The PDK used here is ASAP7 with modified .lib files: the timing, capacitance and power values were changed, while the .lef, .gds and wire RC files are unchanged. All results below are for the modified .lib, and differ from what the original PDK gives.

`src/rtl/hazard_pkg.sv`:
```
// Shared types and constants for the pipeline stall/flush sequencer.
package hazard_pkg;

  localparam int REGW = 5;

  typedef enum logic [1:0] {
    RUN   = 2'd0,
    DWAIT = 2'd1,
    HALT  = 2'd2
  } hz_state_t;

endpackage

```
`src/rtl/hazard_detect.sv`:
```
// Load-use comparator: flags an ID instruction that reads the register an EX-stage load writes.
module hazard_detect
  import hazard_pkg::*;
#(
  parameter int W = REGW
) (
  input  logic         ex_mem_read_i,
  input  logic [W-1:0] ex_rd_i,
  input  logic [W-1:0] id_rs_i,
  input  logic [W-1:0] id_rt_i,
  input  logic         id_uses_rt_i,
  output logic         ld_use_o
);

  logic rs_match;
  logic rt_match;

  // Register 0 is hardwired to zero, so a load targeting it never creates a dependency.
  assign rs_match = (ex_rd_i == id_rs_i);
  assign rt_match = id_uses_rt_i && (ex_rd_i == id_rt_i);
  assign ld_use_o = ex_mem_read_i && (ex_rd_i != '0) && (rs_match || rt_match);

endmodule

```
`src/rtl/hazard_stall_ctrl.sv`:
```
// Pipeline sequencer: PC/latch enables and flushes for load-use, memory wait, branch squash and halt,
// plus saturating stall and flush perf counters.
module hazard_stall_ctrl
  import hazard_pkg::*;
#(
  parameter int RW    = REGW,
  parameter int CNT_W = 32
) (
  input  logic             clk_i,
  input  logic             rst_i,
  input  logic             ihit_i,
  input  logic             dmem_req_i,
  input  logic             dhit_i,
  input  logic [RW-1:0]    id_rs_i,
  input  logic [RW-1:0]    id_rt_i,
  input  logic             id_uses_rt_i,
  input  logic [RW-1:0]    ex_rd_i,
  input  logic             ex_mem_read_i,
  input  logic             ex_branch_tk_i,
  input  logic             wb_halt_i,
  output logic             pc_en_o,
  output logic             if_id_en_o,
  output logic             if_id_flush_o,
  output logic             id_ex_en_o,
  output logic             id_ex_flush_o,
  output logic             ex_mem_en_o,
  output logic             mem_wb_en_o,
  output logic             mem_wb_flush_o,
  output logic             halted_o,
  output logic [CNT_W-1:0] stall_cnt_o,
  output logic [CNT_W-1:0] flush_cnt_o,
  output logic [1:0]       state_o
);

  hz_state_t        st_q, st_d;
  logic [CNT_W-1:0] stall_cnt_q, stall_cnt_d;
  logic [CNT_W-1:0] flush_cnt_q, flush_cnt_d;
  logic             ld_use;
  logic             d_wait;

  hazard_detect #(.W(RW)) u_detect (
    .ex_mem_read_i (ex_mem_read_i),
    .ex_rd_i       (ex_rd_i),
    .id_rs_i       (id_rs_i),
    .id_rt_i       (id_rt_i),
    .id_uses_rt_i  (id_uses_rt_i),
    .ld_use_o      (ld_use)
  );

  assign d_wait = (st_q != HALT) && dmem_req_i && !dhit_i;

  always_ff @(posedge clk_i) begin
    if (rst_i) begin
      st_q        <= RUN;
      stall_cnt_q <= '0;
      flush_cnt_q <= '0;
    end else begin
      st_q        <= st_d;
      stall_cnt_q <= stall_cnt_d;
      flush_cnt_q <= flush_cnt_d;
    end
  end

  always_comb begin
    st_d = st_q;
    if (wb_halt_i) begin
      st_d = HALT;
    end else begin
      case (st_q)
        RUN:     if (dmem_req_i && !dhit_i) st_d = DWAIT;
        DWAIT:   if (dhit_i) st_d = RUN;
        HALT:    st_d = HALT;
        default: st_d = RUN;
      endcase
    end
  end

  always_comb begin
    pc_en_o        = 1'b1;
    if_id_en_o     = 1'b1;
    if_id_flush_o  = 1'b0;
    id_ex_en_o     = 1'b1;
    id_ex_flush_o  = 1'b0;
    ex_mem_en_o    = 1'b1;
    mem_wb_en_o    = 1'b1;
    mem_wb_flush_o = 1'b0;
    if (st_q == HALT) begin
      pc_en_o     = 1'b0;
      if_id_en_o  = 1'b0;
      id_ex_en_o  = 1'b0;
      ex_mem_en_o = 1'b0;
      mem_wb_en_o = 1'b0;
    end else if (d_wait) begin
      // Everything up to EX/MEM freezes; WB retires a bubble while memory finishes.
      pc_en_o        = 1'b0;
      if_id_en_o     = 1'b0;
      id_ex_en_o     = 1'b0;
      ex_mem_en_o    = 1'b0;
      mem_wb_flush_o = 1'b1;
    end else if (ex_branch_tk_i) begin
      if_id_flush_o = 1'b1;
      id_ex_flush_o = 1'b1;
    end else if (ld_use) begin
      pc_en_o       = 1'b0;
      if_id_en_o    = 1'b0;
      id_ex_flush_o = 1'b1;
    end else if (!ihit_i) begin
      pc_en_o       = 1'b0;
      if_id_flush_o = 1'b1;
    end
  end

  always_comb begin
    stall_cnt_d = stall_cnt_q;
    flush_cnt_d = flush_cnt_q;
    if ((st_q != HALT) && !pc_en_o && (stall_cnt_q != '1)) stall_cnt_d = stall_cnt_q + 1'b1;
    if ((if_id_flush_o || id_ex_flush_o) && (flush_cnt_q != '1)) flush_cnt_d = flush_cnt_q + 1'b1;
  end

  assign halted_o    = (st_q == HALT);
  assign stall_cnt_o = stall_cnt_q;
  assign flush_cnt_o = flush_cnt_q;
  assign state_o     = st_q;

endmodule

```
`config.mk`:
```
export PLATFORM = asap7
export DESIGN_NAME = hazard_stall_ctrl
export DESIGN_NICKNAME = d
export VERILOG_FILES = /design/src/rtl/hazard_pkg.sv /design/src/rtl/hazard_detect.sv /design/src/rtl/hazard_stall_ctrl.sv
export SDC_FILE = /design/constraint.sdc
export NUM_CORES = 1
export LEC_CHECK = 0
export ABC_AREA = 1
export BC_NLDM_LIB_FILES = /design/modified/asap7sc7p5t_AO_RVT_FF_nldm_211120.lib /design/modified/asap7sc7p5t_INVBUF_RVT_FF_nldm_220122.lib /design/modified/asap7sc7p5t_OA_RVT_FF_nldm_211120.lib /design/modified/asap7sc7p5t_SIMPLE_RVT_FF_nldm_211120.lib /design/modified/asap7sc7p5t_SEQ_RVT_FF_nldm_220123.lib
export BUFFER_PORTS_ARGS = -buffer_cell BUFx2_ASAP7_75t_R
export CORE_MARGIN = 0.5
export CORE_UTILIZATION = 49
export CORNER = BC
export CTS_CLUSTER_DIAMETER = 40
export DETAILED_ROUTE_END_ITERATION = 7
export GPL_ROUTABILITY_DRIVEN = 1
export HOLD_SLACK_MARGIN = 3.0
export PLACE_DENSITY = 0.73
export SLEW_MARGIN = 5
export SYNTH_ARGS = -nofsm -noshare
export SYNTH_HDL_FRONTEND = slang
export SYNTH_SLANG_ARGS = --single-unit
```
`constraint.sdc`:
```
# times in ps, capacitances in fF
create_clock -name clk_i -period 410 [get_ports clk_i]
set_input_delay 20.5 -clock clk_i [delete_from_list [all_inputs] [get_ports clk_i]]
set_output_delay 20.5 -clock clk_i [all_outputs]
set_load 3 [all_outputs]
```
`asap7_excerpts/config.mk`:
```
# From asap7/config.mk (excerpt)
# The design's config.mk overrides what is set with ?=.
export DONT_USE_CELLS          = *x1p*_ASAP7* *xp*_ASAP7*
export DONT_USE_CELLS          += SDF* ICG*
export MIN_ROUTING_LAYER       ?= M2
export MIN_CLK_ROUTING_LAYER   ?= M4
export MAX_ROUTING_LAYER       ?= M7
```
`asap7_excerpts/tech.lef`:
```
# From asap7/lef/asap7_tech_1x_201209.lef (excerpt)
LAYER M1
  TYPE ROUTING ;
  DIRECTION VERTICAL ;
  PITCH 0.036 ;
  WIDTH 0.018 ;
END M1
LAYER M2
  TYPE ROUTING ;
  DIRECTION HORIZONTAL ;
  WIDTH 0.018 ;
  PITCH 0.045 0.036 ;
END M2
LAYER M3
  TYPE ROUTING ;
  DIRECTION VERTICAL ;
  PITCH 0.036 ;
  WIDTH 0.018 ;
END M3
LAYER M4
  TYPE ROUTING ;
  DIRECTION HORIZONTAL ;
  PITCH 0.048 ;
  WIDTH 0.024 ;
END M4
LAYER M5
  TYPE ROUTING ;
  DIRECTION VERTICAL ;
  PITCH 0.048 ;
  WIDTH 0.024 ;
END M5
LAYER M6
  TYPE ROUTING ;
  DIRECTION HORIZONTAL ;
  PITCH 0.064 ;
  WIDTH 0.032 ;
END M6
LAYER M7
  TYPE ROUTING ;
  DIRECTION VERTICAL ;
  PITCH 0.064 ;
  WIDTH 0.032 ;
  TYPE ROUTING ;
  DIRECTION VERTICAL ;
END M7
# From asap7/lef/asap7sc7p5t_28_R_1x_220121a.lef (excerpt)
SITE asap7sc7p5t
  CLASS CORE ;
  SIZE 0.054 BY 0.270 ;
END asap7sc7p5t
```
`asap7_excerpts/setRC.tcl`:
```
# From asap7/setRC.tcl (excerpt)
# Resistance in kohm and capacitance in fF, per um of wire. Final timing uses extracted values instead.
set_layer_rc -layer M2 -resistance 4.62311E-02 -capacitance 1.84542E-01
set_layer_rc -layer M3 -resistance 3.63251E-02 -capacitance 1.53955E-01
set_layer_rc -layer M4 -resistance 2.03083E-02 -capacitance 1.89434E-01
set_layer_rc -layer M5 -resistance 1.93005E-02 -capacitance 1.71593E-01
set_layer_rc -layer M6 -resistance 1.18619E-02 -capacitance 1.76146E-01
set_layer_rc -layer M7 -resistance 1.25311E-02 -capacitance 1.47030E-01
set_wire_rc -signal -resistance 3.23151E-02 -capacitance 1.73323E-01
set_wire_rc -clock -resistance 5.13971E-02 -capacitance 1.44549E-01
```
`asap7_excerpts/modified/cells.lib`:
```
/* modified .lib (not the original values) */
/* Excerpt of the modified library that the flow read. Cells: for some kinds of gate, the type with
   the most total area after synthesis of the first run. Some cells of the worst setup path after
   layout of the first run are included. Some of that path's arcs have their delay table, with only
   the index points near the path's slews and loads. Further tables are examples, with their first
   few index points only. All files have the units and conditions of the first. Other cells,
   attributes and tables are omitted. */
/* /design/modified/asap7sc7p5t_AO_RVT_FF_nldm_211120.lib (modified) */
library (asap7sc7p5t_AO_RVT_FF_nldm_211120) {
  delay_model : table_lookup;
  capacitive_load_unit (1,ff);
  leakage_power_unit : "1pW";
  time_unit : "1ps";
  voltage_unit : "1V";
  input_threshold_pct_fall : 50;
  input_threshold_pct_rise : 50;
  nom_voltage : 0.77;
  output_threshold_pct_fall : 50;
  output_threshold_pct_rise : 50;
  slew_lower_threshold_pct_fall : 10;
  slew_lower_threshold_pct_rise : 10;
  slew_upper_threshold_pct_fall : 90;
  slew_upper_threshold_pct_rise : 90;
  lu_table_template (delay_template_7x7_x1) {
    variable_1 : input_net_transition;
    variable_2 : total_output_net_capacitance;
  }
  power_lut_template (power_template_7x7_x1) {
    variable_1 : input_transition_time;
    variable_2 : total_output_net_capacitance;
  }
  cell (AOI21x1_ASAP7_75t_R) {
    area : 0.11664;
    leakage_power () {
      value : 75.1371;
    }
    pin (Y) {
      direction : output;
      function : "(!A1 * !B) + (!A2 * !B)";
      timing () {
        related_pin : "A2";
        timing_sense : negative_unate;
        timing_type : combinational;
        cell_fall (delay_template_7x7_x1) {
          index_1 ("10, 20, 40");
          index_2 ("0.36, 0.72");
          values ( \
            "7.36941, 8.38425", \
            "8.80721, 9.99097", \
            "10.6566, 12.1334" \
          );
        }
      }
      internal_power () {
        related_pin : "B";
        when : "(!A1 * !A2)";
        rise_power (power_template_7x7_x1) {
          index_1 ("5, 10, 20");
          index_2 ("0.36, 0.72, 1.44");
          values ( \
            "0.441728, 0.448232, 0.454991", \
            "0.434294, 0.437902, 0.444267", \
            "0.440067, 0.441358, 0.443674" \
          );
        }
      }
    }
    pin (A1) {
      direction : input;
      capacitance : 1.00423;
      rise_capacitance : 0.990857;
      fall_capacitance : 1.00423;
    }
    pin (A2) {
      direction : input;
      capacitance : 0.882714;
      rise_capacitance : 0.88196;
      fall_capacitance : 0.882714;
    }
    pin (B) {
      direction : input;
      capacitance : 1.00571;
      rise_capacitance : 1.00571;
      fall_capacitance : 1.0037;
    }
  }
}
/* /design/modified/asap7sc7p5t_INVBUF_RVT_FF_nldm_220122.lib (modified) */
library (asap7sc7p5t_INVBUF_RVT_FF_nldm_211120) {
  lu_table_template (delay_template_7x7_x1) {
    variable_1 : input_net_transition;
    variable_2 : total_output_net_capacitance;
  }
  cell (BUFx2_ASAP7_75t_R) {
    area : 0.0729;
    leakage_power () {
      value : 109.593;
    }
    pin (Y) {
      direction : output;
      function : "A";
    }
    pin (A) {
      direction : input;
      capacitance : 0.646287;
      rise_capacitance : 0.646287;
      fall_capacitance : 0.645911;
    }
  }
  cell (BUFx6f_ASAP7_75t_R) {
    area : 0.1458;
    pin (Y) {
      direction : output;
      function : "A";
      timing () {
        related_pin : "A";
        timing_sense : positive_unate;
        timing_type : combinational;
        cell_fall (delay_template_7x7_x1) {
          index_1 ("40, 80");
          index_2 ("11.52, 23.04, 46.08");
          values ( \
            "24.6632, 29.4686, 38.4904", \
            "31.0238, 35.9973, 45.0522" \
          );
        }
      }
    }
    pin (A) {
      direction : input;
      capacitance : 1.49314;
      rise_capacitance : 1.49314;
      fall_capacitance : 1.48917;
    }
  }
  cell (INVx1_ASAP7_75t_R) {
    area : 0.04374;
    leakage_power () {
      value : 47.6197;
    }
    pin (Y) {
      direction : output;
      function : "!A";
      timing () {
        related_pin : "A";
        timing_sense : negative_unate;
        timing_type : combinational;
        cell_rise (delay_template_7x7_x1) {
          index_1 ("5, 10, 20");
          index_2 ("0.72, 1.44, 2.88");
          values ( \
            "5.19954, 7.1766, 11.048", \
            "6.6792, 8.86013, 12.7141", \
            "8.7732, 11.6701, 16.235" \
          );
        }
      }
    }
    pin (A) {
      direction : input;
      capacitance : 0.711065;
      rise_capacitance : 0.711025;
      fall_capacitance : 0.711065;
    }
  }
}
/* /design/modified/asap7sc7p5t_OA_RVT_FF_nldm_211120.lib (modified) */
library (asap7sc7p5t_OA_RVT_FF_nldm_211120) {
  lu_table_template (delay_template_7x7_x1) {
    variable_1 : input_net_transition;
    variable_2 : total_output_net_capacitance;
  }
  cell (OAI21x1_ASAP7_75t_R) {
    area : 0.11664;
    leakage_power () {
      value : 120.878;
    }
    pin (Y) {
      direction : output;
      function : "(!A1 * !A2) + (!B)";
      timing () {
        related_pin : "A1";
        timing_sense : negative_unate;
        timing_type : combinational;
        cell_rise (delay_template_7x7_x1) {
          index_1 ("5, 10, 20");
          index_2 ("0.72, 1.44, 2.88");
          values ( \
            "11.0549, 13.8331, 19.2081", \
            "13.2378, 15.9723, 21.3639", \
            "16.8808, 20.263, 26.0384" \
          );
        }
      }
    }
    pin (A1) {
      direction : input;
      capacitance : 1.1029;
      rise_capacitance : 1.1029;
      fall_capacitance : 1.09018;
    }
    pin (A2) {
      direction : input;
      capacitance : 0.960239;
      rise_capacitance : 0.959073;
      fall_capacitance : 0.960239;
    }
    pin (B) {
      direction : input;
      capacitance : 1.22721;
      rise_capacitance : 1.22666;
      fall_capacitance : 1.22721;
    }
  }
}
/* /design/modified/asap7sc7p5t_SIMPLE_RVT_FF_nldm_211120.lib (modified) */
library (asap7sc7p5t_SIMPLE_RVT_FF_nldm_250407) {
  lu_table_template (delay_template_7x7) {
    variable_1 : input_net_transition;
    variable_2 : total_output_net_capacitance;
  }
  power_lut_template (power_template_7x7) {
    variable_1 : input_transition_time;
    variable_2 : total_output_net_capacitance;
  }
  cell (AND2x2_ASAP7_75t_R) {
    area : 0.08748;
    cell_leakage_power : 146.223;
    leakage_power () {
      value : 146.223;
    }
    pin (Y) {
      direction : output;
      function : "(A * B)";
      timing () {
        related_pin : "A";
        timing_sense : positive_unate;
        timing_type : combinational;
        cell_rise (delay_template_7x7) {
          index_1 ("5, 10");
          index_2 ("1.44, 2.88, 5.76");
          values ( \
            "20.5237, 24.038, 30.1001", \
            "21.8936, 25.4045, 31.4587" \
          );
        }
      }
    }
    pin (A) {
      direction : input;
      capacitance : 0.571182;
      rise_capacitance : 0.571182;
      fall_capacitance : 0.559778;
    }
    pin (B) {
      direction : input;
      capacitance : 0.582781;
      rise_capacitance : 0.5819;
      fall_capacitance : 0.582781;
    }
  }
  cell (NAND2x1_ASAP7_75t_R) {
    area : 0.08748;
    cell_leakage_power : 92.0087;
    leakage_power () {
      value : 92.0087;
    }
    pin (Y) {
      direction : output;
      function : "(!A) + (!B)";
      timing () {
        related_pin : "B";
        timing_sense : negative_unate;
        timing_type : combinational;
        cell_rise (delay_template_7x7) {
          index_1 ("20, 40, 80");
          index_2 ("0.72, 1.44");
          values ( \
            "15.0693, 19.26", \
            "19.9946, 25.485", \
            "27.3744, 34.6038" \
          );
        }
      }
    }
    pin (A) {
      direction : input;
      capacitance : 1.06819;
      rise_capacitance : 1.06819;
      fall_capacitance : 1.03486;
    }
    pin (B) {
      direction : input;
      capacitance : 1.06974;
      rise_capacitance : 1.06815;
      fall_capacitance : 1.06974;
    }
  }
  cell (NOR2x1_ASAP7_75t_R) {
    area : 0.08748;
    cell_leakage_power : 68.8093;
    leakage_power () {
      value : 68.8093;
    }
    pin (Y) {
      direction : output;
      function : "(!A * !B)";
    }
    pin (A) {
      direction : input;
      capacitance : 1.19838;
      rise_capacitance : 1.15803;
      fall_capacitance : 1.19838;
    }
    pin (B) {
      direction : input;
      capacitance : 1.21461;
      rise_capacitance : 1.21461;
      fall_capacitance : 1.21245;
    }
  }
  cell (NOR3x2_ASAP7_75t_R) {
    area : 0.2916;
    pin (Y) {
      direction : output;
      function : "(!A * !B * !C)";
      timing () {
        related_pin : "A";
        timing_sense : negative_unate;
        timing_type : combinational;
        cell_rise (delay_template_7x7) {
          index_1 ("40, 80, 160");
          index_2 ("1.44, 2.88, 5.76");
          values ( \
            "12.2094, 15.6765, 21.4481", \
            "15.071, 19.5571, 27.06", \
            "18.6992, 24.403, 34.0387" \
          );
        }
      }
    }
    pin (A) {
      direction : input;
      capacitance : 3.19052;
      rise_capacitance : 3.19052;
      fall_capacitance : 3.17895;
    }
    pin (B) {
      direction : input;
      capacitance : 3.11898;
      rise_capacitance : 3.00992;
      fall_capacitance : 3.11898;
    }
    pin (C) {
      direction : input;
      capacitance : 2.89507;
      rise_capacitance : 2.77741;
      fall_capacitance : 2.89507;
    }
  }
  cell (OR3x1_ASAP7_75t_R) {
    area : 0.08748;
    cell_leakage_power : 77.1751;
    leakage_power () {
      value : 77.1751;
    }
    pin (Y) {
      direction : output;
      function : "(A) + (B) + (C)";
    }
    pin (A) {
      direction : input;
      capacitance : 0.581789;
      rise_capacitance : 0.581789;
      fall_capacitance : 0.580696;
    }
    pin (B) {
      direction : input;
      capacitance : 0.545736;
      rise_capacitance : 0.535299;
      fall_capacitance : 0.545736;
    }
    pin (C) {
      direction : input;
      capacitance : 0.575179;
      rise_capacitance : 0.563515;
      fall_capacitance : 0.575179;
    }
  }
  cell (OR4x1_ASAP7_75t_R) {
    area : 0.10206;
    pin (Y) {
      direction : output;
      function : "(A) + (B) + (C) + (D)";
      timing () {
        related_pin : "A";
        timing_sense : positive_unate;
        timing_type : combinational;
        cell_fall (delay_template_7x7) {
          index_1 ("10, 20, 40, 80, 160");
          index_2 ("2.88, 5.76, 11.52, 23.04");
          values ( \
            "26.9907, 34.0388, 46.6073, 70.5789", \
            "29.3811, 36.435, 49.0036, 72.9764", \
            "33.887, 41.0205, 53.6089, 77.6029", \
            "40.3716, 47.6051, 60.4669, 84.6776", \
            "50.7065, 57.9614, 70.7558, 95.0057" \
          );
        }
      }
    }
    pin (A) {
      direction : input;
      capacitance : 0.584668;
      rise_capacitance : 0.584668;
      fall_capacitance : 0.583288;
    }
    pin (B) {
      direction : input;
      capacitance : 0.546144;
      rise_capacitance : 0.535908;
      fall_capacitance : 0.546144;
    }
    pin (C) {
      direction : input;
      capacitance : 0.544977;
      rise_capacitance : 0.533703;
      fall_capacitance : 0.544977;
    }
    pin (D) {
      direction : input;
      capacitance : 0.561094;
      rise_capacitance : 0.548836;
      fall_capacitance : 0.561094;
    }
  }
  cell (XOR2x2_ASAP7_75t_R) {
    area : 0.16038;
    cell_leakage_power : 165.606;
    leakage_power () {
      value : 165.606;
    }
    pin (Y) {
      direction : output;
      function : "(A * !B) + (!A * B)";
      timing () {
        related_pin : "A";
        timing_sense : non_unate;
        timing_type : combinational;
        cell_rise (delay_template_7x7) {
          index_1 ("5, 10, 20");
          index_2 ("1.44, 2.88");
          values ( \
            "30.9816, 34.449", \
            "32.9496, 36.4225", \
            "36.3722, 39.848" \
          );
        }
      }
      internal_power () {
        related_pin : "B";
        rise_power (power_template_7x7) {
          index_1 ("5, 10");
          index_2 ("1.44, 2.88, 5.76");
          values ( \
            "1.26019, 1.27335, 1.29507", \
            "1.24826, 1.26408, 1.28126" \
          );
        }
      }
    }
    pin (A) {
      direction : input;
      capacitance : 1.00578;
      rise_capacitance : 0.927906;
      fall_capacitance : 1.00578;
    }
    pin (B) {
      direction : input;
      capacitance : 1.09256;
      rise_capacitance : 1.09256;
      fall_capacitance : 1.08595;
    }
  }
}
/* /design/modified/asap7sc7p5t_SEQ_RVT_FF_nldm_220123.lib (modified) */
library (asap7sc7p5t_SEQ_RVT_FF_nldm_220123) {
  lu_table_template (delay_template_7x7) {
    variable_1 : input_net_transition;
    variable_2 : total_output_net_capacitance;
  }
  power_lut_template (passive_power_template_7x1) {
    variable_1 : input_transition_time;
  }
  cell (DFFHQNx1_ASAP7_75t_R) {
    area : 0.2916;
    leakage_power () {
      value : 174.81;
    }
    pin (QN) {
      direction : output;
      function : "IQN";
      timing () {
        related_pin : "CLK";
        timing_sense : non_unate;
        timing_type : rising_edge;
        cell_fall (delay_template_7x7) {
          index_1 ("10, 20");
          index_2 ("2.88, 5.76, 11.52");
          values ( \
            "56.0235, 67.5402, 86.732", \
            "59.5464, 71.0668, 90.298" \
          );
        }
      }
    }
    pin (CLK) {
      direction : input;
      capacitance : 0.417608;
      rise_capacitance : 0.413959;
      fall_capacitance : 0.417608;
      internal_power () {
        when : "(!D * !QN)";
        fall_power (passive_power_template_7x1) {
          index_1 ("5, 10, 20");
          values ( \
            "0.59125, 0.586477, 0.58223" \
          );
        }
      }
    }
    pin (D) {
      direction : input;
      capacitance : 0.49708;
      rise_capacitance : 0.49708;
      fall_capacitance : 0.495405;
    }
    ff (IQN,IQNN) {
      clocked_on : "CLK";
      next_state : "!D";
    }
  }
}
```
# results with the modified .lib
Yosys cells after proc, flatten, opt, wreduce, memory -nomap -nowiden

Index checks and enable logic that the tools add are counted.

Bits in registers: 66
Input bits: 24
Output and inout port bits: 75
Word-level logic and storage cells: 62

Reduce and logical (&&, ||, !) cells: 18
Equal/unequal tests: 11
Multiplexer cells: 27
Add/subtract/negate cells: 2

Operator list:

| cell                    | count |
|---|---|
| $add A32 B1 Y32 const B | 2 |
| $ne A32 B32 Y1 const B  | 2 |
| $mux W1                 | 23 |
| $eq A5 B5 Y1            | 2 |
| $logic_and A1 B1 Y1     | 9 |
| $mux W2                 | 3 |
| $ne A2 B2 Y1 const B    | 3 |
| $ne A3 B3 Y1 const B    | 2 |
| $pmux W2 S3             | 1 |
| $reduce_bool A5 Y1      | 1 |
| $reduce_and A2 Y1       | 2 |
| $eq A2 B1 Y1 const B    | 1 |
| $eq A2 B2 Y1 const B    | 1 |
| $logic_not A1 Y1        | 2 |
| $logic_not A2 Y1        | 1 |
| $logic_or A1 B1 Y1      | 2 |
| $reduce_or A2 Y1        | 1 |

Depth between registers and ports, before layout

Gate-level depths: netlist of the first run.

Depth in word-level cells: 11
Gate-level depth with buffers: 12
Gate-level depth less buffers: 11

Hierarchy

Synthesis of the first run repeated with hierarchy kept, for this count alone.

Cells, all modules: 679
Area total of the unflattened synthesis: 74.650 µm²

By module, submodules not included:

| module            | instances | cells each | seq. area each (µm²) | area an instance (µm²) |
|---|---|---|---|---|
| hazard_stall_ctrl | 1         | 654        | 19.246               | 71.821 |
| hazard_detect     | 1         | 25         | 0.000                | 2.829 |

Worst setup path before layout of the first run

No wires, ideal clock.

Kind: register to register
Start point: register stall_cnt_q[1], in the netlist stall_cnt_o[1]
End point: register stall_cnt_q[29], in the netlist stall_cnt_o[29]
Stages on the path, launching flop included: 13
Setup time: 20.0 ps
Path slack: 126.9 ps
Arrival time: 263.1 ps
Clock period less this slack: 283.1 ps
Cells stage by stage: DFFHQNx1 NOR2x2 NAND2x2 OR2x2 OR2x2 BUFx3 OR4x1 OR4x1 BUFx3 INVx2 BUFx3 NOR3x1 NOR2x1

Cells in the longest elaborated chain, start to end: 2
Elaborated cells between the ends (all ways): 3
Those cells by class: add/sub (1); eq/ne (1); reduce/logical (1)

Ends and longest elaborated chain:

| element                                                                 | line                    | text |
|---|---|---|
| start: declaration                                                      | hazard_stall_ctrl.sv:36 | `logic [CNT_W-1:0] stall_cnt_q, stall_cnt_d;` |
| start signal: assignment                                                | hazard_stall_ctrl.sv:59 | `stall_cnt_q <= stall_cnt_d;` |
| parallel branches: the longest is 2 deep, another holds $add A32 B1 Y32 | -                       |  |

Parallel ways; which one is timed is not known.
A chain may end at the register's enable or synchronous reset.

Worst setup path in the final report of the first run

Start point: register flush_cnt_q[0], in the netlist flush_cnt_o[0]
End point: register flush_cnt_q[4], in the netlist flush_cnt_o[4]

Cells in the longest elaborated chain, start to end: 2
Elaborated cells between the ends (all ways): 3
Those cells by class: add/sub (1); eq/ne (1); reduce/logical (1)

Ends and longest elaborated chain:

| element                                                                 | line                    | text |
|---|---|---|
| start: declaration                                                      | hazard_stall_ctrl.sv:37 | `logic [CNT_W-1:0] flush_cnt_q, flush_cnt_d;` |
| start signal: assignment                                                | hazard_stall_ctrl.sv:60 | `flush_cnt_q <= flush_cnt_d;` |
| parallel branches: the longest is 2 deep, another holds $add A32 B1 Y32 | -                       |  |

Parallel ways; which one is timed is not known.

Cells and area after synthesis of the first run, for the excerpt's cell types

Cells by type:

| cell type        | count | area of all instances (µm²) |
|---|---|---|
| DFFHQNx1         | 66    | 19.246 |
| AOI21x1          | 104   | 12.131 |
| XOR2x2           | 50    | 8.019 |
| INVx1            | 116   | 5.074 |
| NOR2x1           | 50    | 4.374 |
| NAND2x1          | 49    | 4.287 |
| OAI21x1          | 34    | 3.966 |
| OR3x1            | 35    | 3.062 |
| OR4x1            | 29    | 2.960 |
| BUFx2            | 23    | 1.677 |
| NOR3x2           | 1     | 0.292 |
| AND2x2           | 3     | 0.262 |
| other types (14) | 54    | 5.672 |
| total            | 614   | 71.019 |

Worst setup path after layout of the first run, arc by arc

Loads are pin plus wire capacitance. Wire resistance can move a delay away from a plain table lookup.

Kind: register to register
Launch clock arrival: 44.7 ps

Arcs:

| cell type | arc     | edge in and out | input wire delay (ps) | input slew (ps) | fanout | load capacitance (fF) | cell delay (ps) | arrival at the output (ps) |
|---|---|---|---|---|---|---|---|---|
| DFFHQNx1  | CLK->QN | rise->fall      | 0.0                   | 13.9            | 5      | 4.61                  | 64.1            | 108.9 |
| OR4x1     | A->Y    | fall->fall      | 0.4                   | 45.0            | 3      | 3.01                  | 34.9            | 144.2 |
| OR4x1     | A->Y    | fall->fall      | 0.2                   | 20.0            | 9      | 8.23                  | 40.8            | 185.2 |
| OR4x1     | A->Y    | fall->fall      | 1.4                   | 44.9            | 6      | 9.96                  | 49.9            | 236.5 |
| NOR3x2    | A->Y    | fall->rise      | 1.8                   | 52.9            | 2      | 2.07                  | 14.7            | 253.1 |
| NOR2x1    | A->Y    | rise->fall      | 0.1                   | 20.8            | 8      | 9.72                  | 32.9            | 286.1 |
| BUFx6f    | A->Y    | fall->fall      | 1.0                   | 56.4            | 24     | 29.61                 | 30.8            | 317.9 |
| NAND2x1   | B->Y    | fall->rise      | 7.5                   | 39.5            | 1      | 1.17                  | 23.3            | 348.7 |
| AOI21x1   | A2->Y   | rise->fall      | 0.1                   | 26.0            | 1      | 0.57                  | 10.1            | 358.9 |

Arrival time: 359.0 ps
Data required time: 446.8 ps
Path slack: 87.8 ps

# results with the modified .lib
==> impl_metrics.tcl, run 1 <==
set metrics [dict create \
    number_of_register_bits_inferred_by_synthesis 66 \
    critPathRequiredTime_ps 447 \
    power_density_nw_per_um2 5430 \
    unrepaired_setup_endpoints_after_global_routing "no" \
    drtAntennaViolNets 0 \
    global_route.usage.total_pct 9.82 \
    synth_top_area_share_pct 27.1 \
    post-cts-setup-buffer-count 0 \
    wl_um 1280 \
    number_of_iterations_in_the_first_detailed_routing_pass 4 \
    design.portCount 99 \
    core.rowCount 44 \
    cts.sink_count 66 \
    async_flop_share_pct 0 \
    number_of_port_buffers 98 \
    route.detailed.wl_per_inst_um 1.62 \
    worstPathArrival_ps 359 \
    timing.critical_path.from_type "flop" \
    antenna_diode_count 0 \
    yosysWarnings 1 \
    max_slew_headroom_at_the_worst_pin_pct 26.5 \
    ys_types 26 \
    reg2reg_slack_ps 88 \
    clockRootBuffer "BUFx4_ASAP7_75t_R" \
    die_w_um 13.0 \
    cts_made_buffers 9 \
    worst_clock_skew_ps 2.82 \
    grt_max_degree 59 \
    synth_area_um2 71.0 \
    fillerInstances 773 \
    tightest_slew_ps 235 \
    post_cts.resized_instances 0 \
    yosys-top-cells-area "DFFHQNx1_ASAP7_75t_R 27%, AOI21x1_ASAP7_75t_R 17%, XOR2x2_ASAP7_75t_R 11%, INVx1_ASAP7_75t_R 7.1%, NOR2x1_ASAP7_75t_R 6.2%" \
    most_frequent_cells_after_synthesis "116 x INVx1_ASAP7_75t_R, 104 x AOI21x1_ASAP7_75t_R, 66 x DFFHQNx1_ASAP7_75t_R" \
    postSynth.topFlopCell "DFFHQNx1_ASAP7_75t_R" \
    initial_utilization_pct 49.9 \
    whs_path_depth 5 \
    insertion_delay_ps 45 \
    max_cap_viol_count 0 \
    die_y_um 13.0 \
    grt_total_ovfl 0 \
    die_area_um2 170 \
    finalSetupViolations 0 \
    leakagePower_nw 59.3 \
    num_vias 5166 \
    syn-mean-instance-area_um2 0.116 \
    synthMostInstantiatedCell "INVx1_ASAP7_75t_R" \
    core-area_um2 142 \
    drt_drc_violations_left 0 \
    pins_over_slew_limit 0 \
    number_of_cells_produced_by_synthesis 614 \
    cts_tree "built" \
    max_freq_ghz 3.10 \
    viasPerCell 6.51 \
    layout-drive-gt1-share_pct 29.2 \
    global_route_wire_length_before_repair_um 2160 \
    critical_path_peak_fanout 24 \
    vdd.ir_drop.worst_mv 1.24 \
    hold_violations 0 \
    detailed_place_hpwl_um 938 \
    final_min_period_over_clock_period_pct 78.6 \
    critical_path_class "flop to flop" \
    rr_worst_depth 8 \
    period_needed_ps 322 \
    yosysSeqAreaShare_pct 27.1 \
    layout.nets 726 \
    utilization_pct 56.7 \
    clk_transition_reported_paths_ps 14 \
    area.growth.synth_to_final_pct 13.7 \
    clockBufferDepth 2 \
    htreeDepth 3 \
    detailedRoute.firstIterationViolations 45 \
    synth.net_count 638 \
    first_global_vias 5076 \
    synth.largest_area_cell "DFFHQNx1_ASAP7_75t_R" \
    timing.critical_path.to_type "flop" \
    cts_hold_repair.buffers 5 \
    placer_s_final_routability_congestion_estimate 0.542 \
    run_status "finished, final reports clean" \
    timing.setup.tns_ps 0 \
    class_of_the_most_critical_hold_timing_path "primary input to flop" \
]
==> stage by stage <==
| stage | power [mW] | worst slack (ps) | instances | hold WS, ps | cell area [µm²] |
|---|---|---|---|---|---|
| 6_report | 0.438 | 87.8 | 793 | 11.7 | 80.7 |
| 5_1_grt | 0.451 | 80.0 | 793 | 11.3 | 80.7 |
| 4_1_cts | 0.440 | 93.4 | 792 | 3.81 | 80.7 |
| 3_5_place_dp | 0.284 | 93.2 | 773 | 36.0 | 78.7 |
| 3_3_place_gp | 0.283 | 99.2 | 773 | 34.5 | 78.7 |
| 2_1_floorplan | 0.269 | 127 | 614 | 22.1 | 71.0 |
==> path summary, 6_finish.rpt <==
kind	startpoint	endpoint
worst min-delay path	dhit_i	state_o[0]$_SDFFE_PP0P_
worst max-delay path	flush_cnt_o[0]$_SDFFE_PP0P_	flush_cnt_o[4]$_SDFFE_PP0P_
worst max register to register	flush_cnt_o[0]$_SDFFE_PP0P_	flush_cnt_o[4]$_SDFFE_PP0P_
worst min register to register	stall_cnt_o[31]$_SDFFE_PP0P_	stall_cnt_o[31]$_SDFFE_PP0P_
==> kinds of logic (layout without fill, tap and decap cells) <==
| family | Yosys count | in the layout | synth area share [%] |
|---|---|---|---|
| compound gates | 149 | 149 | 24.3 |
| xor+xnor | 53 | 53 | 12.0 |
| buf+inv | 155 | 246 | 11.4 |
| flops | 66 | 66 | 27.1 |
| simple gates | 191 | 191 | 25.2 |
==> where the power goes <==
group / leakage (nW) / internal (mW) / total [mW] / switching [mW]
Combinational: 45.1 / 0.0262 / 0.0758 / 0.0496
Clock: 1.62 / 0.0831 / 0.160 / 0.0771
Sequential: 12.6 / 0.199 / 0.202 / 0.00328
Total: 59.3 / 0.308 / 0.438 / 0.130
==> critical path, cell delays in order (launching register included) <==
cell and delay, ps:
DFFHQNx1_ASAP7_75t_R 64, OR4x1_ASAP7_75t_R 35, OR4x1_ASAP7_75t_R 41, OR4x1_ASAP7_75t_R 50, NOR3x2_ASAP7_75t_R 15, NOR2x1_ASAP7_75t_R 33, BUFx6f_ASAP7_75t_R 31, NAND2x1_ASAP7_75t_R 23
AOI21x1_ASAP7_75t_R 10
==> sequential cells by signal (all words and copies together), names as in the netlist <==
register	cells
state_o	2
flush_cnt_o	32
stall_cnt_o	32
==> cells in the final DEF (no fill, tap or decap) <==
cell type / n
AO31x2_ASAP7_75t_R: 1
XOR2x2_ASAP7_75t_R: 50
NOR3x1_ASAP7_75t_R: 4
AND3x1_ASAP7_75t_R: 3
BUFx2_ASAP7_75t_R: 104
INVx1_ASAP7_75t_R: 116
OA21x2_ASAP7_75t_R: 6
DFFHQNx1_ASAP7_75t_R: 66
NAND2x2_ASAP7_75t_R: 1
XNOR2x1_ASAP7_75t_R: 2
OR5x1_ASAP7_75t_R: 3
BUFx12_ASAP7_75t_R: 1
BUFx4f_ASAP7_75t_R: 2
XNOR2x2_ASAP7_75t_R: 1
OR4x1_ASAP7_75t_R: 29
AND2x2_ASAP7_75t_R: 3
OR3x1_ASAP7_75t_R: 35
AOI21x1_ASAP7_75t_R: 104
AO21x1_ASAP7_75t_R: 4
NAND2x1_ASAP7_75t_R: 49
OR2x2_ASAP7_75t_R: 11
BUFx6f_ASAP7_75t_R: 1
BUFx3_ASAP7_75t_R: 5
BUFx5_ASAP7_75t_R: 2
NOR2x1_ASAP7_75t_R: 50
BUFx4_ASAP7_75t_R: 9
NOR2x2_ASAP7_75t_R: 2
INVx2_ASAP7_75t_R: 6
NOR3x2_ASAP7_75t_R: 1
OAI21x1_ASAP7_75t_R: 34
==> area by class of cell <==
type | count | area, µm² | area share (%)
flip-flops and latches | 66 | 19.2 | 23.8
inverters | 122 | 5.42 | 6.72
clock buffers | 14 | 1.62 | 2.00
repair buffers | 110 | 8.16 | 10.1
well taps | 88 | 2.57 | 3.18
multi-input cells | 393 | 43.7 | 54.1
==> routing by layer <==
layer,GRT usage [%],routed length [µm]
M2,22.1,505
M3,19.2,618
M4,3.84,120
M5,2.70,40
M6,0,0
M7,0,0
Power figures use the tool's default switching activity.
==> inputs of run 2 (changes only) <==
--- a/config.mk
+++ b/config.mk
@@ -5,7 +5,7 @@
 export SDC_FILE = /design/constraint.sdc
 export NUM_CORES = 1
 export LEC_CHECK = 0
-export ABC_AREA = 1
+export ABC_AREA = 0
 export BC_NLDM_LIB_FILES = /design/modified/asap7sc7p5t_AO_RVT_FF_nldm_211120.lib /design/modified/asap7sc7p5t_INVBUF_RVT_FF_nldm_220122.lib /design/modified/asap7sc7p5t_OA_RVT_FF_nldm_211120.lib /design/modified/asap7sc7p5t_SIMPLE_RVT_FF_nldm_211120.lib /design/modified/asap7sc7p5t_SEQ_RVT_FF_nldm_220123.lib
 export BUFFER_PORTS_ARGS = -buffer_cell BUFx2_ASAP7_75t_R
 export CORE_MARGIN = 0.5
@@ -15,7 +15,7 @@
 export DETAILED_ROUTE_END_ITERATION = 7
 export GPL_ROUTABILITY_DRIVEN = 1
 export HOLD_SLACK_MARGIN = 3.0
-export PLACE_DENSITY = 0.73
+export PLACE_DENSITY = 0.74
 export SLEW_MARGIN = 5
 export SYNTH_ARGS = -nofsm -noshare
 export SYNTH_HDL_FRONTEND = slang
==> constraint.sdc (replaced) <==
# times in ps, capacitances in fF
create_clock -name clk_i -period 303 [get_ports clk_i]
set_input_delay 15.15 -clock clk_i [delete_from_list [all_inputs] [get_ports clk_i]]
set_output_delay 15.15 -clock clk_i [all_outputs]
set_load 3 [all_outputs]
# results with the modified .lib
==> run 2 against run 1 <==
  * Core utilization is 2.8 points higher
  * Area after synthesis down 21%
  * Combinational power rose by 27%
  * Die area decreased by 19%
  * Via count fell by 12%
  * Synthesized cell count down 24%
  * Clock power up 23%
  * Design area is 17% lower
  * Hold slack worse by 7.2 ps
==> impl_metrics.tcl, run 2 <==
set metrics [dict create \
    synth.largest_area_cell "DFFHQNx1_ASAP7_75t_R" \
    cts_tree "built" \
    period_needed_ps 275 \
    grt_total_ovfl 0 \
    die_area_um2 137 \
    placement.cell_area_um2 64.9 \
    die_y_um 11.7 \
    postLayoutCellArea_um2 66.7 \
    power_switching_uw 160 \
    tightest_slew_ps 82.3 \
    max_cap_viol_count 0 \
    worst_clock_skew_ps 3.27 \
    most_frequent_cells_after_synthesis "74 x INVx1_ASAP7_75t_R, 66 x DFFHQNx1_ASAP7_75t_R, 36 x AO21x1_ASAP7_75t_R" \
    utilization_pct 59.5 \
    worst_setup_path_startpoint "stall_cnt_o[1]$_SDFFE_PP0P_" \
    area.growth.synth_to_final_pct 18.9 \
    critical_path_depth 6 \
    synthMostInstantiatedCell "INVx1_ASAP7_75t_R" \
    drtAntennaViolNets 0 \
    vdd.ir_drop.worst_mv 3.84 \
    layout-drive-gt1-share_pct 35.5 \
    final_min_period_over_clock_period_pct 90.6 \
    drt_drc_violations_left 0 \
    layout.nets 594 \
    worstPathBufferInverterCount 0 \
    detailedRoute.firstIterationViolations 97 \
    clockBufferDepth 2 \
    clk_transition_reported_paths_ps 15 \
    most-common-layout-cells "104 x BUFx2_ASAP7_75t_R, 74 x INVx1_ASAP7_75t_R, 66 x DFFHQNx1_ASAP7_75t_R" \
    cts_made_buffers 9 \
    number_of_iterations_in_the_first_detailed_routing_pass 4 \
    htreeDepth 3 \
    synth_area_um2 56.1 \
    part_of_the_power_in_combinational_logic_pct 17.0 \
    final-seq-area_um2 19.2 \
    synth_compound_area_share_pct 21.2 \
    global_route_wire_length_before_repair_um 1860 \
    critical_path.slowest_cell "DFFHQNx1_ASAP7_75t_R" \
    multi_input_comb_area_um2 31.6 \
    layout_commonest_cell "BUFx2_ASAP7_75t_R" \
    grt_max_degree 46 \
    sw_frac_of_total_pct 28.3 \
    synth_xor_area_share_pct 2.89 \
    timing.critical_path.to_type "flop" \
    postSynth.topFlopCell "DFFHQNx1_ASAP7_75t_R" \
    first_global_vias 4337 \
    power_density_nw_per_um2 8460 \
    global_route.usage.total_pct 10.2 \
    yosysWarnings 1 \
    finalPower_uw 564 \
    r2r-start "stall_cnt_o[1]$_SDFFE_PP0P_" \
    finalSetupViolations 0 \
    worstPathArrival_ps 314 \
    path_cells "OR4x2 > OR5x1 > NOR3x2 > NOR2x1 > AO21x1 > OA211x2" \
    cts.sink_count 66 \
    route.detailed.wl_per_inst_um 1.72 \
    share_clk_of_total_power_pct 35.0 \
    timing.setup.tns_ps 0 \
    internal_power_uw 405 \
    insertion_delay_ps 45 \
    timing.critical_path.from_type "flop" \
    unrepaired_setup_endpoints_after_global_routing "no" \
    max_freq_ghz 3.64 \
    number_of_register_bits_inferred_by_synthesis 66 \
    class_of_the_most_critical_hold_timing_path "primary input to flop" \
    yosysSeqAreaShare_pct 34.3 \
    rr_worst_depth 6 \
    detailed_place_hpwl_um 846 \
    run_status "finished, final reports clean" \
    antenna_diode_count 0 \
    synth_top_area_share_pct 34.3 \
    number_of_cells_produced_by_synthesis 467 \
    async_flop_share_pct 0 \
    num_vias 4552 \
    leakagePower_nw 50.6 \
    wl_um 1120 \
    timing.critical_path.max_delay_family "simple AND/OR/NAND/NOR gates" \
    adder_cell_fraction_of_synth_area_pct 0 \
    max_slew_headroom_at_the_worst_pin_pct 74.3 \
    timing.critical_path.slowest_cell_delay_ps 56 \
    pins_over_slew_limit 0 \
    synth-simple-area-share_pct 32.2 \
    ys_types 37 \
    placer_s_final_routability_congestion_estimate 0.516 \
    hold_violations 0 \
    viasPerCell 6.98 \
    core-area_um2 112 \
    number_of_port_buffers 98 \
    reg2reg_slack_ps 28 \
    post-cts-setup-buffer-count 0 \
    fillerInstances 618 \
    synth.net_count 491 \
    critical_path_peak_fanout 25 \
    worst_hold_slack_ps 4.47 \
    critical_path_class "flop to flop" \
    design.portCount 99 \
    synth_comb_area_leader "simple AND/OR/NAND/NOR gates" \
    syn-mean-instance-area_um2 0.120 \
    yosys-top-cells-area "DFFHQNx1_ASAP7_75t_R 34%, OR4x1_ASAP7_75t_R 6.0%, INVx1_ASAP7_75t_R 5.8%, AO21x1_ASAP7_75t_R 5.6%, AND3x1_ASAP7_75t_R 4.2%" \
    die_w_um 11.7 \
    critPathCapture "stall_cnt_o[7]$_SDFFE_PP0P_" \
    post_cts.resized_instances 0 \
    clockRootBuffer "BUFx4_ASAP7_75t_R" \
    rr_endpoint "stall_cnt_o[7]$_SDFFE_PP0P_" \
    core.rowCount 39 \
    critPathRequiredTime_ps 343 \
    power_frac_seq_pct 48.1 \
    initial_utilization_pct 50.1 \
]
[run 2: how the worst min path moves through the flow]
stage                           from                      end  slack (ps)  depth (start not counted)
final                         dhit_i  state_o[0]$_SDFFE_PP0P_           4                          4
after global routing          dhit_i  state_o[0]$_SDFFE_PP0P_           5                          4
after CTS                     dhit_i  state_o[0]$_SDFFE_PP0P_           4                          4
after detailed placement   wb_halt_i  state_o[1]$_SDFFE_PP0P_          39                          2
after global placement    dmem_req_i  state_o[0]$_SDFFE_PP0P_          38                          2
after floorplan           dmem_req_i  state_o[0]$_SDFFE_PP0P_          24                          1
[run 2: power groups by stage]
stage          Clock (mW)  Combinational [mW]  Sequential (mW)
2_1_floorplan           0              0.0713            0.280
3_3_place_gp            0              0.0939            0.280
3_5_place_dp            0              0.0948            0.280
4_1_cts             0.199              0.0960            0.271
5_1_grt             0.208               0.100            0.271
6_report            0.197              0.0959            0.271
[run 2: worst register-to-register path: stages (launching register included)]
cell and delay [ps]:
DFFHQNx1_ASAP7_75t_R 56, OR4x2_ASAP7_75t_R 38, OR5x1_ASAP7_75t_R 46, NOR3x2_ASAP7_75t_R 41, NOR2x1_ASAP7_75t_R 29, AO21x1_ASAP7_75t_R 24
OA211x2_ASAP7_75t_R 36
[run 2: area by class of cell]
cell class              instances  area share, %
multi-input cells             301           47.4
flip-flops and latches         66           28.9
clock buffers                  14           2.12
well taps                      78           3.41
inverters                      75           4.94
repair buffers                117           13.2
clock inverters                 1          0.109
[run 2: kinds of logic after synthesis]
kind of cell / Yosys count
and+or+nand+nor: 185
AOI/OAI and AO/OA: 106
buffers and inverters: 100
DFF: 66
xor gates and xnor gates: 10
[run 2: metal layers]
layer	GRT usage [%]	part of all wire [%]	vias to the layer above	wire length (µm)
M6	0	0	0	0
M1	-	-	1834	-
M5	2.98	4.5	0	51
M3	21.4	51	275	571
M7	0	0	-	0
M2	22.4	36	2365	402
M4	3.06	8.8	78	99
[run 2: what timing repair did]
action | in CTS | in global routing
endpoints found under the setup margin | 0 | 0
hold endpoints to repair | 2 | 0
hold buffers | 4 | 0
[run 2: stage by stage]
step	cells	setup WS, ps
CTS	652	31.3
global placement	633	28.9
global route	652	22.3
floorplan	467	38.1
detailed placement	633	23.5
finish	652	28.5
